===== src/rtl/multi_mode_round_robin_arbiter.sv =====
// N-way arbiter with runtime-selectable plain, prioritized and weighted round-robin modes.
// Grant is combinational from the requests and the registered ptr/credit/held/mode state.
module multi_mode_round_robin_arbiter #(
  parameter int REQUEST_WIDTH  = 8,
  parameter int PRIORITY_WIDTH = 2,
  parameter int WEIGHT_WIDTH   = 4
) (
  input  logic                                     clk,
  input  logic                                     rst_n,
  input  logic [1:0]                               i_mode,
  input  logic [REQUEST_WIDTH*PRIORITY_WIDTH-1:0]  i_priority,
  input  logic [REQUEST_WIDTH*WEIGHT_WIDTH-1:0]    i_weight,
  input  logic [REQUEST_WIDTH-1:0]                 i_request,
  input  logic                                     i_lock,
  output logic [REQUEST_WIDTH-1:0]                 o_grant,
  output logic                                     o_grant_valid,
  output logic [$clog2(REQUEST_WIDTH)-1:0]         o_grant_index
);

  localparam int IW = $clog2(REQUEST_WIDTH);

  typedef enum logic [1:0] {
    MODE_PLAIN  = 2'd0,
    MODE_PRIO   = 2'd1,
    MODE_WEIGHT = 2'd2,
    MODE_RSVD   = 2'd3
  } mode_e;

  mode_e                   mode_q;
  mode_e                   mode_in;
  mode_e                   mode_eff;
  logic [IW-1:0]           ptr;
  logic [WEIGHT_WIDTH-1:0] credit;
  logic                    held;

  logic                      mode_chg;
  logic [WEIGHT_WIDTH-1:0]   credit_eff;
  logic [PRIORITY_WIDTH-1:0] prio_arr [REQUEST_WIDTH];
  logic [WEIGHT_WIDTH-1:0]   weight_arr [REQUEST_WIDTH];
  logic [PRIORITY_WIDTH-1:0] max_pri;
  logic [REQUEST_WIDTH-1:0]  cand;
  logic [WEIGHT_WIDTH-1:0]   w_eff;
  logic                      req_ptr;
  logic                      lock_hit;
  logic                      stay;
  logic                      scan_hit;
  logic [IW-1:0]             scan_idx;
  logic                      gv;
  logic [IW-1:0]             gidx;

  always_comb begin
    mode_in  = mode_e'(i_mode);
    mode_chg = (mode_in != mode_q);
    mode_eff = (mode_in == MODE_RSVD) ? MODE_PLAIN : mode_in;
    credit_eff = mode_chg ? '0 : credit;

    for (int unsigned i = 0; i < REQUEST_WIDTH; i++) begin
      prio_arr[i]   = i_priority[i*PRIORITY_WIDTH +: PRIORITY_WIDTH];
      weight_arr[i] = i_weight[i*WEIGHT_WIDTH +: WEIGHT_WIDTH];
    end

    max_pri = '0;
    for (int unsigned i = 0; i < REQUEST_WIDTH; i++) begin
      if (i_request[i] && (prio_arr[i] > max_pri)) max_pri = prio_arr[i];
    end

    cand = i_request;
    if (mode_eff == MODE_PRIO) begin
      for (int unsigned i = 0; i < REQUEST_WIDTH; i++) begin
        cand[i] = i_request[i] && (prio_arr[i] == max_pri);
      end
    end

    // Scan ptr+1 .. ptr+N so that ptr itself is the last candidate considered.
    scan_hit = 1'b0;
    scan_idx = '0;
    for (int unsigned k = 1; k <= REQUEST_WIDTH; k++) begin
      if (!scan_hit && cand[(32'(ptr) + k) % REQUEST_WIDTH]) begin
        scan_hit = 1'b1;
        scan_idx = IW'((32'(ptr) + k) % REQUEST_WIDTH);
      end
    end

    w_eff    = (weight_arr[ptr] == '0) ? WEIGHT_WIDTH'(1) : weight_arr[ptr];
    req_ptr  = i_request[ptr];
    lock_hit = held && !mode_chg && req_ptr;
    stay     = (mode_eff == MODE_WEIGHT) && req_ptr &&
               (credit_eff < (w_eff - WEIGHT_WIDTH'(1)));

    gv   = 1'b0;
    gidx = '0;
    if (rst_n) begin
      if (lock_hit || stay) begin
        gv   = 1'b1;
        gidx = ptr;
      end else if (scan_hit) begin
        gv   = 1'b1;
        gidx = scan_idx;
      end
    end

    o_grant       = gv ? (REQUEST_WIDTH'(1) << gidx) : '0;
    o_grant_valid = gv;
    o_grant_index = gidx;
  end

  always_ff @(posedge clk or negedge rst_n) begin
    if (!rst_n) begin
      ptr    <= IW'(REQUEST_WIDTH - 1);
      credit <= '0;
      held   <= 1'b0;
      mode_q <= MODE_PLAIN;
    end else begin
      mode_q <= mode_in;
      if (gv) ptr <= gidx;
      if (mode_chg) begin
        credit <= '0;
        held   <= 1'b0;
      end else begin
        held <= i_lock && gv;
        if (!gv) begin
          credit <= '0;
        end else if (!lock_hit) begin
          if (gidx == ptr) credit <= (credit == '1) ? credit : credit + WEIGHT_WIDTH'(1);
          else             credit <= '0;
        end
      end
    end
  end

endmodule


===== config.mk =====
export PLATFORM = asap7
export DESIGN_NAME = multi_mode_round_robin_arbiter
export DESIGN_NICKNAME = d
export VERILOG_FILES = /design/src/rtl/multi_mode_round_robin_arbiter.sv
export SDC_FILE = /design/constraint.sdc
export NUM_CORES = 1
export LEC_CHECK = 0
export BUFFER_PORTS_ARGS = -buffer_cell BUFx2_ASAP7_75t_R
export CORE_MARGIN = 1.2
export CORE_UTILIZATION = 40
export CORNER = BC
export CTS_CLUSTER_SIZE = 25
export DETAILED_ROUTE_END_ITERATION = 8
export PLACE_DENSITY = 0.71
export SLEW_MARGIN = 5
export SYNTH_ARGS = -nofsm -noshare
export SYNTH_HDL_FRONTEND = slang
export SYNTH_SLANG_ARGS = --single-unit

===== constraint.sdc =====
# times in ps, capacitances in fF
create_clock -name clk -period 1900 [get_ports clk]
set_input_delay 380 -clock clk [delete_from_list [all_inputs] [get_ports clk]]
set_output_delay 380 -clock clk [all_outputs]
set_load 10 [all_outputs]

# Word level (Yosys, flattened, before mapping)
# Index checks and enable logic that the tools add are counted.
dict set report totals {
  reg_bits 10
  latchBits 0
  ram_bits 0
  rom_bits 0
  in_bits 61
  out_inout_bits 12
  wordCells 152
  mem_count 0
}
dict set report classes {
  addsub 10
  multipliers 0
  div_mod_pow 0
  magnitude_cmp 19
  n_eq_ne 16
  n_shift 1
  mux 62
  n_bitwise 1
  reduce_logical 39
}
# cell n
set op_table {}
lappend op_table {{$lt A3 B4 Y1 const B} 9}
lappend op_table {{$mux W4} 9}
lappend op_table {{$mux W3} 11}
lappend op_table {{$logic_and A1 B1 Y1} 28}
lappend op_table {{$bmux W1 S3} 9}
lappend op_table {{$mux W1} 21}
lappend op_table {{$mux W2} 9}
lappend op_table {{$eq A2 B2 Y1} 8}
lappend op_table {{$mux W8} 2}
lappend op_table {{$gt A2 B2 Y1} 7}
lappend op_table {{$add A3 B3 Y3 const B} 4}
lappend op_table {{$bmux W4 S3} 1}
lappend op_table {{$logic_not A1 Y1} 8}
lappend op_table {{$shl A1 B3 Y8 const A} 1}
lappend op_table {{$add A3 B1 Y3 const B} 2}
lappend op_table {{$add A3 B2 Y3 const B} 2}
lappend op_table {{$add A4 B1 Y4 const B} 1}
lappend op_table {{$eq A2 B2 Y1 const B} 2}
lappend op_table {{$eq A4 B4 Y1 const B} 1}
lappend op_table {{$ge A4 B4 Y1 const B} 1}
lappend op_table {{$logic_not A4 Y1} 1}
lappend op_table {{$lt A4 B4 Y1} 1}
lappend op_table {{$ne A4 B4 Y1 const B} 1}
lappend op_table {{$not A3 Y4} 1}
lappend op_table {{8 further kinds} 8}

# Logic depth before layout (Yosys ltp)
# Gate-level depths: netlist of run 1.
dict set report depth {
  depth_word 59
  ltp_mapped 20
  mapped_depth_nobuf 16
}

# Least setup slack after synthesis of run 1
# OpenSTA, ideal clock, no wires.
dict set report synth_path {
  path_type {input to output}
  start {input port i_request[0]}
  end {output port o_grant[4]}
  arrival_ps 856.4
  required_ps 1520.0
  slack_ps 663.6
  path_stages 19
  path_buffers 3
  cell_sequence {BUFx6f -> AO222x2 -> BUFx6f -> OR5x1 -> OA211x2 -> AND3x1 -> AO21x1 -> OR5x1 -> AO32x2 -> AOI21x1 -> AND4x1 -> BUFx6f -> AND4x2 -> NOR2x1 -> AO21x1 -> AO22x1 -> AND2x2 -> OR3x1 -> INVx1}
}
dict set report synth_via {
  elab_chain_len 55
}
# element line_no
set synth_rtl {}
lappend synth_rtl {{start, declared} 13} ;# input logic [REQUEST_WIDTH-1:0] i_request,
lappend synth_rtl {{$logic_and A1 B1 Y1} 64} ;# if (i_request[i] && (prio_arr[i] > max_pri)) max_pri = prio_arr[i];
lappend synth_rtl {{$mux W2} 64}
lappend synth_rtl {{$gt A2 B2 Y1} 64}
lappend synth_rtl {{$logic_and A1 B1 Y1} 64}
lappend synth_rtl {{$mux W2} 64}
lappend synth_rtl {{$gt A2 B2 Y1} 64}
lappend synth_rtl {{$logic_and A1 B1 Y1} 64}
lappend synth_rtl {{$mux W2} 64}
lappend synth_rtl {{[... 40 more ...]} n/a}
lappend synth_rtl {{$logic_and A1 B1 Y1} 78} ;# if (!scan_hit && cand[(32'(ptr) + k) % REQUEST_WIDTH]) begin
lappend synth_rtl {{$mux W3 / $mux W1 (equally long branches)} 78}
lappend synth_rtl {{$mux W3} 96} ;# end else if (scan_hit) begin
lappend synth_rtl {{$mux W3 *} 93} ;# if (lock_hit || stay) begin
lappend synth_rtl {{$mux W3 *} 92} ;# if (rst_n) begin
lappend synth_rtl {{named net o_grant_index[1]} 17} ;# output logic [$clog2(REQUEST_WIDTH)-1:0] o_grant_index
lappend synth_rtl {{$shl A1 B3 Y8 *} 102} ;# o_grant = gv ? (REQUEST_WIDTH'(1) << gidx) : '0;
lappend synth_rtl {{$mux W8 *} 102}
lappend synth_rtl {{end, declared} 15} ;# output logic [REQUEST_WIDTH-1:0] o_grant,
# The timed path passes the listed nets; every way through them passes the cells marked *. The select of a mux whose other input is x is not followed.

# Worst setup path in the final report of run 1
dict set report layout_path {
  start {input port i_request[1]}
  end {output port o_grant[4]}
}
dict set report layout_via {
  elab_chain_len 52
}
# element line_no
set layout_rtl {}
lappend layout_rtl {{$logic_and A1 B1 Y1} 64}
lappend layout_rtl {{$mux W2} 64}
lappend layout_rtl {{$gt A2 B2 Y1} 64}
lappend layout_rtl {{$logic_and A1 B1 Y1} 64}
lappend layout_rtl {{$mux W2} 64}
lappend layout_rtl {{$gt A2 B2 Y1} 64}
lappend layout_rtl {{$logic_and A1 B1 Y1} 64}
lappend layout_rtl {{$mux W2} 64}
lappend layout_rtl {{[... 36 more ...]} n/a}
lappend layout_rtl {{$logic_not A1 Y1} 78}
lappend layout_rtl {{$logic_and A1 B1 Y1} 78}
lappend layout_rtl {{$mux W3 / $mux W1 (equally long branches)} 78}
lappend layout_rtl {{$mux W3} 96}
lappend layout_rtl {{$mux W3} 93}
lappend layout_rtl {{$mux W3} 92}
lappend layout_rtl {{$shl A1 B3 Y8} 102}
lappend layout_rtl {{$mux W8 *} 102}
# Every way passes the cells marked *; elsewhere a longest branch is shown, timed or not. The select of a mux whose other input is x is not followed.

==> impl_metrics.ini, run 1 <==
[clocking]
cts_sinks = 10
cts_made_buffers = 3
postCtsHoldBufs = 0
clkLatencyLatePin_ps = 30
cts_htree_levels = 1
postCtsSetupBuffers = 0
cts-resized-gates = 0
path_clk_slew_ps = 14
cts_tree = built
root_buffer = BUFx2
cts_buffer_depth = 2

[logic_synthesis]
yosysWarnings = 1
yosysUniqueCellTypes = 39
netlist.area_leader.share = 0.104
ys.flop_type = DFFASRHQNx1
yosys.area.top_type = AND2x2
synthArstFlopShare = 1.00
yosys-top-cells-area = AND2x2 10%, DFFASRHQNx1 8.7%, OA211x2 8.0%
ys_seq_area_frac = 0.0866
synth_commonest_cells = 52 x AND2x2, 37 x INVx1, 31 x NAND2x1, 30 x OA211x2, 29 x AO21x1
synth_area_um2 = 43.8
syn_avg_cell_area_um2 = 0.109
ys_seq_elements = 10
synth.most_common_cell = AND2x2
postSynthCellCount = 403

[detailed_routing]
drtAntennaViolNets = 0
vias = 4103
drt-total-wl_mm = 1.03
post_drt_wl_per_cell_um = 1.90
drtIter0Drc = 123
firstDrtPassIters = 4
drc = 0
via_per_inst = 7.60

[floorplanning]
dieArea_um2 = 165
core-area_um2 = 106
start_util = 0.412
row_count = 38
die_w_um = 12.9
ios = 73
die_h_um = 12.9

[final_layout]
final_nets = 526
syn2layout_area_growth_pct = 14.1
insertedDiodeCount = 0
post-route-util = 0.469
layout-drive-gt1-share = 0.478
fill_cells = 579
final_area_um2 = 49.9
seq_area_um2 = 3.79
multi_input_area_um2 = 36.1

[critical_path]
cp.arrival_ps = 877
crit_chain = BUFx2, AO222x2, OR4x1, XNOR2x2, AND2x2, AO21x1, OR5x1, AO32x2, AOI21x1, AND4x1, AND4x2, NOR2x1, AO21x1, AO22x1, AND2x2, OR3x1, INVx1, BUFx2
cp.required_ps = 1520
critical_path.max_fanout = 8
critPathSlowestCell = OR4x1
critPathBufInv = 3
max_stage_delay_ps = 46
critPathCaptureType = primary output
critPathKind = primary input to primary output
cp-start-kind = primary input
cp_top_family = simple AND/OR/NAND/NOR gates

[outcome]
status = complete, no violations

[run]
maxCapViolCount = 0

[sta]
tns_ps = 0
hold_violations = 0
rsz0062_at_grt = no
slew_headroom = 0.475
layout_min_cycle_time_ps = 1257
setup_viol = 0
clock.fmax_mhz = 795
fin_hold_ws_ps = 67.8
worstMarginPinSlew_ps = 168
finalCritPeriodShare = 0.662
slew_viol_final = 0
fin_worst_skew_ps = 1.96

[worst_hold_path]
hp-class = register to register

[placed_design]
place_congestion = 0.602
dp_hpwl_um = 826
port_buffers = 72
postPlaceCellArea_um2 = 49.5

[global_route]
first_global_vias = 3690
grt_remaining_overflow = 0
grt_max_degree = 43
grt_pass1_wl_mm = 1.63
grt_usage = 0.0711

[power]
peakVddDrop_mv = 3.53
leakage_nw = 30.9
power_density_nw_per_um2 = 5470
==> report_power, final <==
| part | total (W) | switching (W) | internal (W) |
|---|---|---|---|
| logic | 0.000250 | 0.000140 | 0.000110 |
| clock network | 0.00000736 | 0.00000290 | 0.00000446 |
| registers | 0.0000161 | 0.00000771 | 0.00000835 |
| total | 0.000273 | 0.000150 | 0.000123 |
==> sequential cells by signal, summed over array words and instances (netlist names) <==
| register | cells |
|---|---|
| credit | 4 |
| held | 1 |
| mode_q | 2 |
| ptr | 3 |
==> routing by layer <==
layer  vias to the layer above  part of all wire  global-route usage  wire, µm
M1                        1611                 -                   -         -
M2                        2194              0.37               0.163       383
M3                         262              0.49               0.149       504
M4                          36              0.11              0.0214       109
M5                           0             0.030             0.00918        31
M6                           0                 0                   0         0
M7                           -                 0                   0         0
==> area by class of cell <==
class | instances | area share
Tap cell | 76 | 0.0444
Multi-Input combinational cell | 330 | 0.724
Timing Repair Buffer | 73 | 0.107
Sequential cell | 10 | 0.0759
Inverter | 37 | 0.0324
Tie cell | 10 | 0.00876
Clock buffer | 4 | 0.00788
==> worst reg2reg max path, stage delays in order, from the launching register on <==
cell and delay (ps):
DFFASRHQNx1 110, INVx1 106, OA211x2 67, OR3x1 29, AO221x1 25, AO21x1 15
AO21x1 17, OA21x2 19, AO21x1 16, AOI21x1 10, OAI22x1 18, NOR2x1 24
AND2x2 23, AO221x1 19, AND4x2 32, AND5x1 32, AO21x2 13
==> cell usage in the layout, fill, tap and decap left out, types with 7 or more instances in the layout <==
cell type | netlist | routed
BUFx2 | 20 | 75
AND2x2 | 52 | 52
INVx1 | 37 | 37
NAND2x1 | 31 | 31
OA211x2 | 30 | 30
AO21x1 | 29 | 29
OA21x2 | 21 | 21
NOR2x1 | 19 | 19
AOI22x1 | 17 | 17
AND3x1 | 17 | 17
OR3x1 | 16 | 16
XNOR2x2 | 11 | 11
DFFASRHQNx1 | 10 | 10
TIEHIx1 | 1 | 10
AND4x1 | 9 | 9
OR2x2 | 9 | 9
AO222x2 | 7 | 7
==> cells by family after synthesis <==
family / after synthesis / synth area share
flops: 10 / 0.0866
compound gates: 148 / 0.423
xor+xnor: 13 / 0.0476
buf+inv: 62 / 0.0869
other cells: 1 / 0.000999
simple gates: 169 / 0.355
==> through the flow <==
stage | total power (W) | worst slack, ps | std cells
floorplan | 0.000240 | 664 | 412
global placement | 0.000262 | 652 | 536
detailed placement | 0.000265 | 645 | 536
CTS | 0.000272 | 645 | 540
global route | 0.000283 | 628 | 540
finish | 0.000273 | 643 | 540
==> path summary, 6_finish.rpt <==
path	slack [ps]	to	start	cells after the start
max in group asynchronous	1512	ptr[0]	rst_n	1
max	643	o_grant[4]	i_request[1]	18
min	68	credit[3]	credit[3]	2
min in group asynchronous	355	held	rst_n	1
min reg2reg	68	credit[3]	credit[3]	2
max reg2reg	1313	credit[2]	ptr[0]	16
Power figures use the tool's default switching activity.
==> run 2, diff against run 1 <==
==> constraint.sdc (replaced) <==
# times in ps, capacitances in fF
create_clock -name clk -period 1170 [get_ports clk]
set_input_delay 234 -clock clk [delete_from_list [all_inputs] [get_ports clk]]
set_output_delay 234 -clock clk [all_outputs]
set_load 10 [all_outputs]
==> run 2 against run 1 <==
Net effect:
- cell area unchanged
- critical path depth unchanged
- power up 62%
- core utilization unchanged
- count of clock-buffer cells in the layout unchanged
- worst hold slack about the same
- die area unchanged
- critical endpoint unchanged
==> impl_metrics.ini, run 2 (synthesis gave the netlist of run 1 again) <==
[outcome]
status = complete, no violations

[detailed_routing]
drtAntennaViolNets = 0
vias = 4082
drt-total-wl_mm = 1.02
drtIter0Drc = 125
drc = 0
post_drt_wl_per_cell_um = 1.89
firstDrtPassIters = 4
via_per_inst = 7.56

[critical_path]
cp_top_family = simple AND/OR/NAND/NOR gates
cp-start-kind = primary input
critPathBufInv = 3
critPathCaptureType = primary output
cp.required_ps = 936
crit_chain = BUFx2, AO222x2, OR4x1, XNOR2x2, AND3x1, AO21x1, OR5x1, AO32x2, AOI21x1, AND4x1, AND4x2, NOR2x1, AO21x1, AO22x1, AND2x2, OR3x1, INVx1, BUFx2
critPathSlowestCell = OR4x1
r2r_cells = 16
max_stage_delay_ps = 46
cp.arrival_ps = 730
critPathKind = primary input to primary output
critical_path.max_fanout = 8
worst-path-stages = 18

[floorplanning]
core-area_um2 = 106
die_h_um = 12.9
dieArea_um2 = 165
start_util = 0.412
row_count = 38
die_w_um = 12.9
ios = 73

[clocking]
postCtsHoldBufs = 0
postCtsSetupBuffers = 0
cts_made_buffers = 3
cts_buffer_depth = 2
root_buffer = BUFx2
cts-resized-gates = 0
cts_htree_levels = 1
cts_sinks = 10
path_clk_slew_ps = 14
clkLatencyLatePin_ps = 30
cts_tree = built

[final_layout]
final_nets = 526
largest_register_ff_count = 4
insertedDiodeCount = 0
syn2layout_area_growth_pct = 14.1
largestRegisters = credit (4), ptr (3), mode_q (2)
layout-drive-gt1-share = 0.478
final_common_cell = BUFx2
top_register = credit
multi_input_area_um2 = 36.1
fill_cells = 570
seq_area_um2 = 3.79
layout_common_cells = 75 x BUFx2, 52 x AND2x2, 37 x INVx1, 31 x NAND2x1, 30 x OA211x2
final_area_um2 = 49.9
fin_cells = 540

[sta]
layout_min_cycle_time_ps = 964
rsz0062_at_grt = no
clock.fmax_mhz = 1040
tns_ps = 0
setup_viol = 0
finalCritPeriodShare = 0.824
slew_viol_final = 0
slew_headroom = 0.479
fin_worst_skew_ps = 2.12
hold_violations = 0
worstMarginPinSlew_ps = 167

[global_route]
grt_usage = 0.0716
first_global_vias = 3768
grt_pass1_wl_mm = 1.65
grt_max_degree = 43
grt_remaining_overflow = 0

[placed_design]
dp_hpwl_um = 821
place_congestion = 0.602
placedCellCount = 536
postPlaceCellArea_um2 = 49.5
port_buffers = 72

[worst_hold_path]
hp-class = register to register
hold-path-cell-count = 2

[power]
peakVddDrop_mv = 5.14
power_density_nw_per_um2 = 8870
leakage_nw = 30.9

[run]
maxCapViolCount = 0
-- run 2: cell counts in the layout (fill, tap and decap cells not counted) --
Identical to the previous run, type by type.
-- run 2: stage by stage --
stage	hold WS [ps]	power [W]	utilization	setup WS, ps
2_1_floorplan	64.0	0.000390	-	226
3_3_place_gp	66.8	0.000426	0.466	214
3_5_place_dp	66.5	0.000429	0.466	208
4_1_cts	66.9	0.000441	0.469	208
5_1_grt	69.1	0.000460	0.469	193
6_report	67.8	0.000443	0.469	206
-- run 2: power by group --
group,switching (W),internal (W)
logic,0.000226,0.000179
clock network,0.00000470,0.00000725
registers,0.0000124,0.0000136
-- run 2: worst paths after layout --
| check | slack (ps) | to | from |
|---|---|---|---|
| min reg2reg | 68 | credit[3] | credit[3] |
| max | 206 | o_grant[4] | i_request[2] |
| max in group asynchronous | 928 | ptr[0] | rst_n |
| max reg2reg | 587 | credit[2] | ptr[0] |
| min | 68 | credit[3] | credit[3] |
| min in group asynchronous | 209 | held | rst_n |
-- run 2: layer usage --
metal  vias to the layer above  track usage  routed length (µm)
M7                           -            0                   0
M6                           0            0                   0
M5                           0      0.00992                  30
M4                          43       0.0236                 113
M3                         267        0.148                 503
M2                        2161        0.164                 375
M1                        1611            -                   -
-- run 2: area by class of cell --
cell class	instances	share of cell area
Tie cell	10	0.00876
Sequential cell	10	0.0759
Tap cell	76	0.0444
Clock buffer	4	0.00788
Timing Repair Buffer	73	0.107
Inverter	37	0.0324
Multi-Input combinational cell	330	0.724
-- run 2: worst min-delay path: cells and delay by family (launching register included) --
kind | cells | cell delay [ps]
DFF | 1 | 49
AOI/OAI and AO/OA | 2 | 31
==> run 3, diff against run 2 <==
--- a/config.mk
+++ b/config.mk
@@ -5,13 +5,14 @@
 export SDC_FILE = /design/constraint.sdc
 export NUM_CORES = 1
 export LEC_CHECK = 0
+export ABC_AREA = 1
 export BUFFER_PORTS_ARGS = -buffer_cell BUFx2_ASAP7_75t_R
 export CORE_MARGIN = 1.2
 export CORE_UTILIZATION = 40
 export CORNER = BC
 export CTS_CLUSTER_SIZE = 25
 export DETAILED_ROUTE_END_ITERATION = 8
-export PLACE_DENSITY = 0.71
+export PLACE_DENSITY = 0.7
 export SLEW_MARGIN = 5
 export SYNTH_ARGS = -nofsm -noshare
 export SYNTH_HDL_FRONTEND = slang
==> constraint.sdc (replaced) <==
# times in ps, capacitances in fF
create_clock -name clk -period 960 [get_ports clk]
set_input_delay 192 -clock clk [delete_from_list [all_inputs] [get_ports clk]]
set_output_delay 192 -clock clk [all_outputs]
set_load 10 [all_outputs]
==> run 3 against run 2 <==
Net effect:
- non-clock buffer count rose by 4
- critical path depth increased by 11
- sequential cell count is the same
- cell area grew 19%
- global-route usage hardly changed
- first-iteration DRC count shrank 63%
- wire length increased by 8.4%
- count of clock-buffer cells in the layout stayed put
==> impl_metrics.ini, run 3 <==
[power]
leakage_nw = 34.0
power_w = 0.000611
peakVddDrop_mv = 8.00
power_density_nw_per_um2 = 10300

[detailed_routing]
wl_m4_um = 63
vias = 4340
drtAntennaViolNets = 0
wl_m3_um = 568
via_per_inst = 6.59
post_drt_wl_per_cell_um = 1.68
m2Wirelength_um = 434
drtIter0Drc = 46
drt-total-wl_mm = 1.11
firstDrtPassIters = 3
drc = 0

[sta]
hold_violations = 0
rsz0062_at_grt = no
fin_hold_ws_ps = 40.7
finalCritPeriodShare = 0.956
slew_viol_final = 0
clock.fmax_mhz = 1090
setup_viol = 0
slew_headroom = 0.489
layout_min_cycle_time_ps = 918
fin_worst_skew_ps = 1.27
tns_ps = 0
worstMarginPinSlew_ps = 163

[final_layout]
seq_area_um2 = 3.79
largest_register_ff_count = 4
final_nets = 639
top_register = credit
syn2layout_area_growth_pct = 14.9
largestRegisters = credit (4), ptr (3), mode_q (2)
fill_cells = 693
layout-drive-gt1-share = 0.326
multi_input_area_um2 = 42.6
layout_common_cells = 82 x INVx1, 72 x BUFx2, 67 x AOI21x1, 66 x OAI21x1, 50 x NAND2x1
post-route-util = 0.476
insertedDiodeCount = 0
final_common_cell = INVx1

[worst_hold_path]
hold_start = credit[2]
hold_path_end = credit[2]
hold-path-cell-count = 1
hp-class = register to register

[global_route]
grt_max_degree = 43
grt_remaining_overflow = 0
grt_pass1_wl_mm = 1.87
grt_usage = 0.0714
first_global_vias = 4285

[outcome]
status = complete, no violations

[critical_path]
rr_startpoint = ptr[1]
cp.required_ps = 768
cp.arrival_ps = 726
critPathCaptureType = primary output
max_stage_delay_ps = 45
critical_path.max_fanout = 14
cp-start-kind = primary input
critPathKind = primary input to primary output
worstReg2RegEnd = credit[2]
rrSetupSlack_ps = 429
r2r_cells = 23
critPathSlowestCell = AOI21x1

[clocking]
cts_sinks = 10
clkLatencyLatePin_ps = 36
path_clk_slew_ps = 12
cts_htree_levels = 1
cts_tree = built
postCtsSetupBuffers = 0
cts-resized-gates = 0
root_buffer = BUFx4
cts_buffer_depth = 2
postCtsHoldBufs = 0
cts_made_buffers = 3

[floorplanning]
start_util = 0.414
dieArea_um2 = 190
core-area_um2 = 125
row_count = 41
ios = 73
die_h_um = 13.8
die_w_um = 13.8

[logic_synthesis]
synthArstFlopShare = 1.00
yosys.area.top_type = AOI21x1
synth_area_um2 = 51.7
yosysWarnings = 1
ys_seq_area_frac = 0.0733
yosys-top-cells-area = AOI21x1 15%, OAI21x1 15%, NAND2x1 8.5%
ys_seq_elements = 10
synth.most_common_cell = INVx1
ys.flop_type = DFFASRHQNx1
yosysUniqueCellTypes = 41
netlist.area_leader.share = 0.151
syn_avg_cell_area_um2 = 0.103
postSynthCellCount = 502
synth_commonest_cells = 82 x INVx1, 67 x AOI21x1, 66 x OAI21x1, 50 x NAND2x1, 46 x NOR2x1

[placed_design]
port_buffers = 72
dp_hpwl_um = 964
place_congestion = 0.599

[run]
maxCapViolCount = 0
run 3: power by group:
part,switching (W),internal [W]
clock,0.00000562,0.0000121
sequential,0.0000121,0.0000169
combinational,0.000360,0.000204
total,0.000378,0.000233
run 3: how the worst max path moves through the flow:
stage | cells after the start | from | endpoint
2_1_floorplan | 28 | i_request[1] | o_grant[0]
3_3_place_gp | 30 | i_request[0] | o_grant[0]
3_5_place_dp | 30 | i_request[0] | o_grant[0]
4_1_cts | 30 | i_request[0] | o_grant[0]
5_1_grt | 29 | i_request[0] | o_grant[0]
6_report | 29 | i_request[0] | o_grant[0]
run 3: critical path, delay by kind of cell:
| family | cells | cell delay [ps] |
|---|---|---|
| buffers and inverters | 7 | 94 |
| xor gates and xnor gates | 1 | 39 |
| and+or+nand+nor | 11 | 178 |
| AOI/OAI and AO/OA | 10 | 212 |
run 3: area by class of cell:
class,instances,area share
clock buffers,4,0.00810
flip-flops and latches,10,0.0638
multi-input cells,387,0.717
repair buffers,77,0.0957
well taps,82,0.0402
tie cells,10,0.00736
inverters,89,0.0675
run 3: kinds of logic (layout without fill, tap and decap cells):
| kind of cell | count (synthesis) | count (layout) | synth area share |
|---|---|---|---|
| buf+inv | 104 | 170 | 0.102 |
| xor+xnor | 23 | 23 | 0.0722 |
| simple gates | 169 | 169 | 0.326 |
| compound gates | 195 | 195 | 0.426 |
| flops | 10 | 10 | 0.0733 |
| other cells | 1 | 10 | 0.000846 |
run 3: per-layer routing:
metal,global-route usage,share of wire
M2,0.160,0.39
M3,0.154,0.51
M4,0.0113,0.057
M5,0.0179,0.038
M6,0,0
M7,0,0
run 3: metrics by stage:
step | instances | worst slack [ps] | cell area (µm²)
finish | 659 | 41.8 | 59.4
global route | 659 | 24.9 | 59.4
CTS | 659 | 45.0 | 59.4
detailed placement | 655 | 45.2 | 58.9
global placement | 655 | 53.5 | 58.9
floorplan | 511 | 68.6 | 52.1
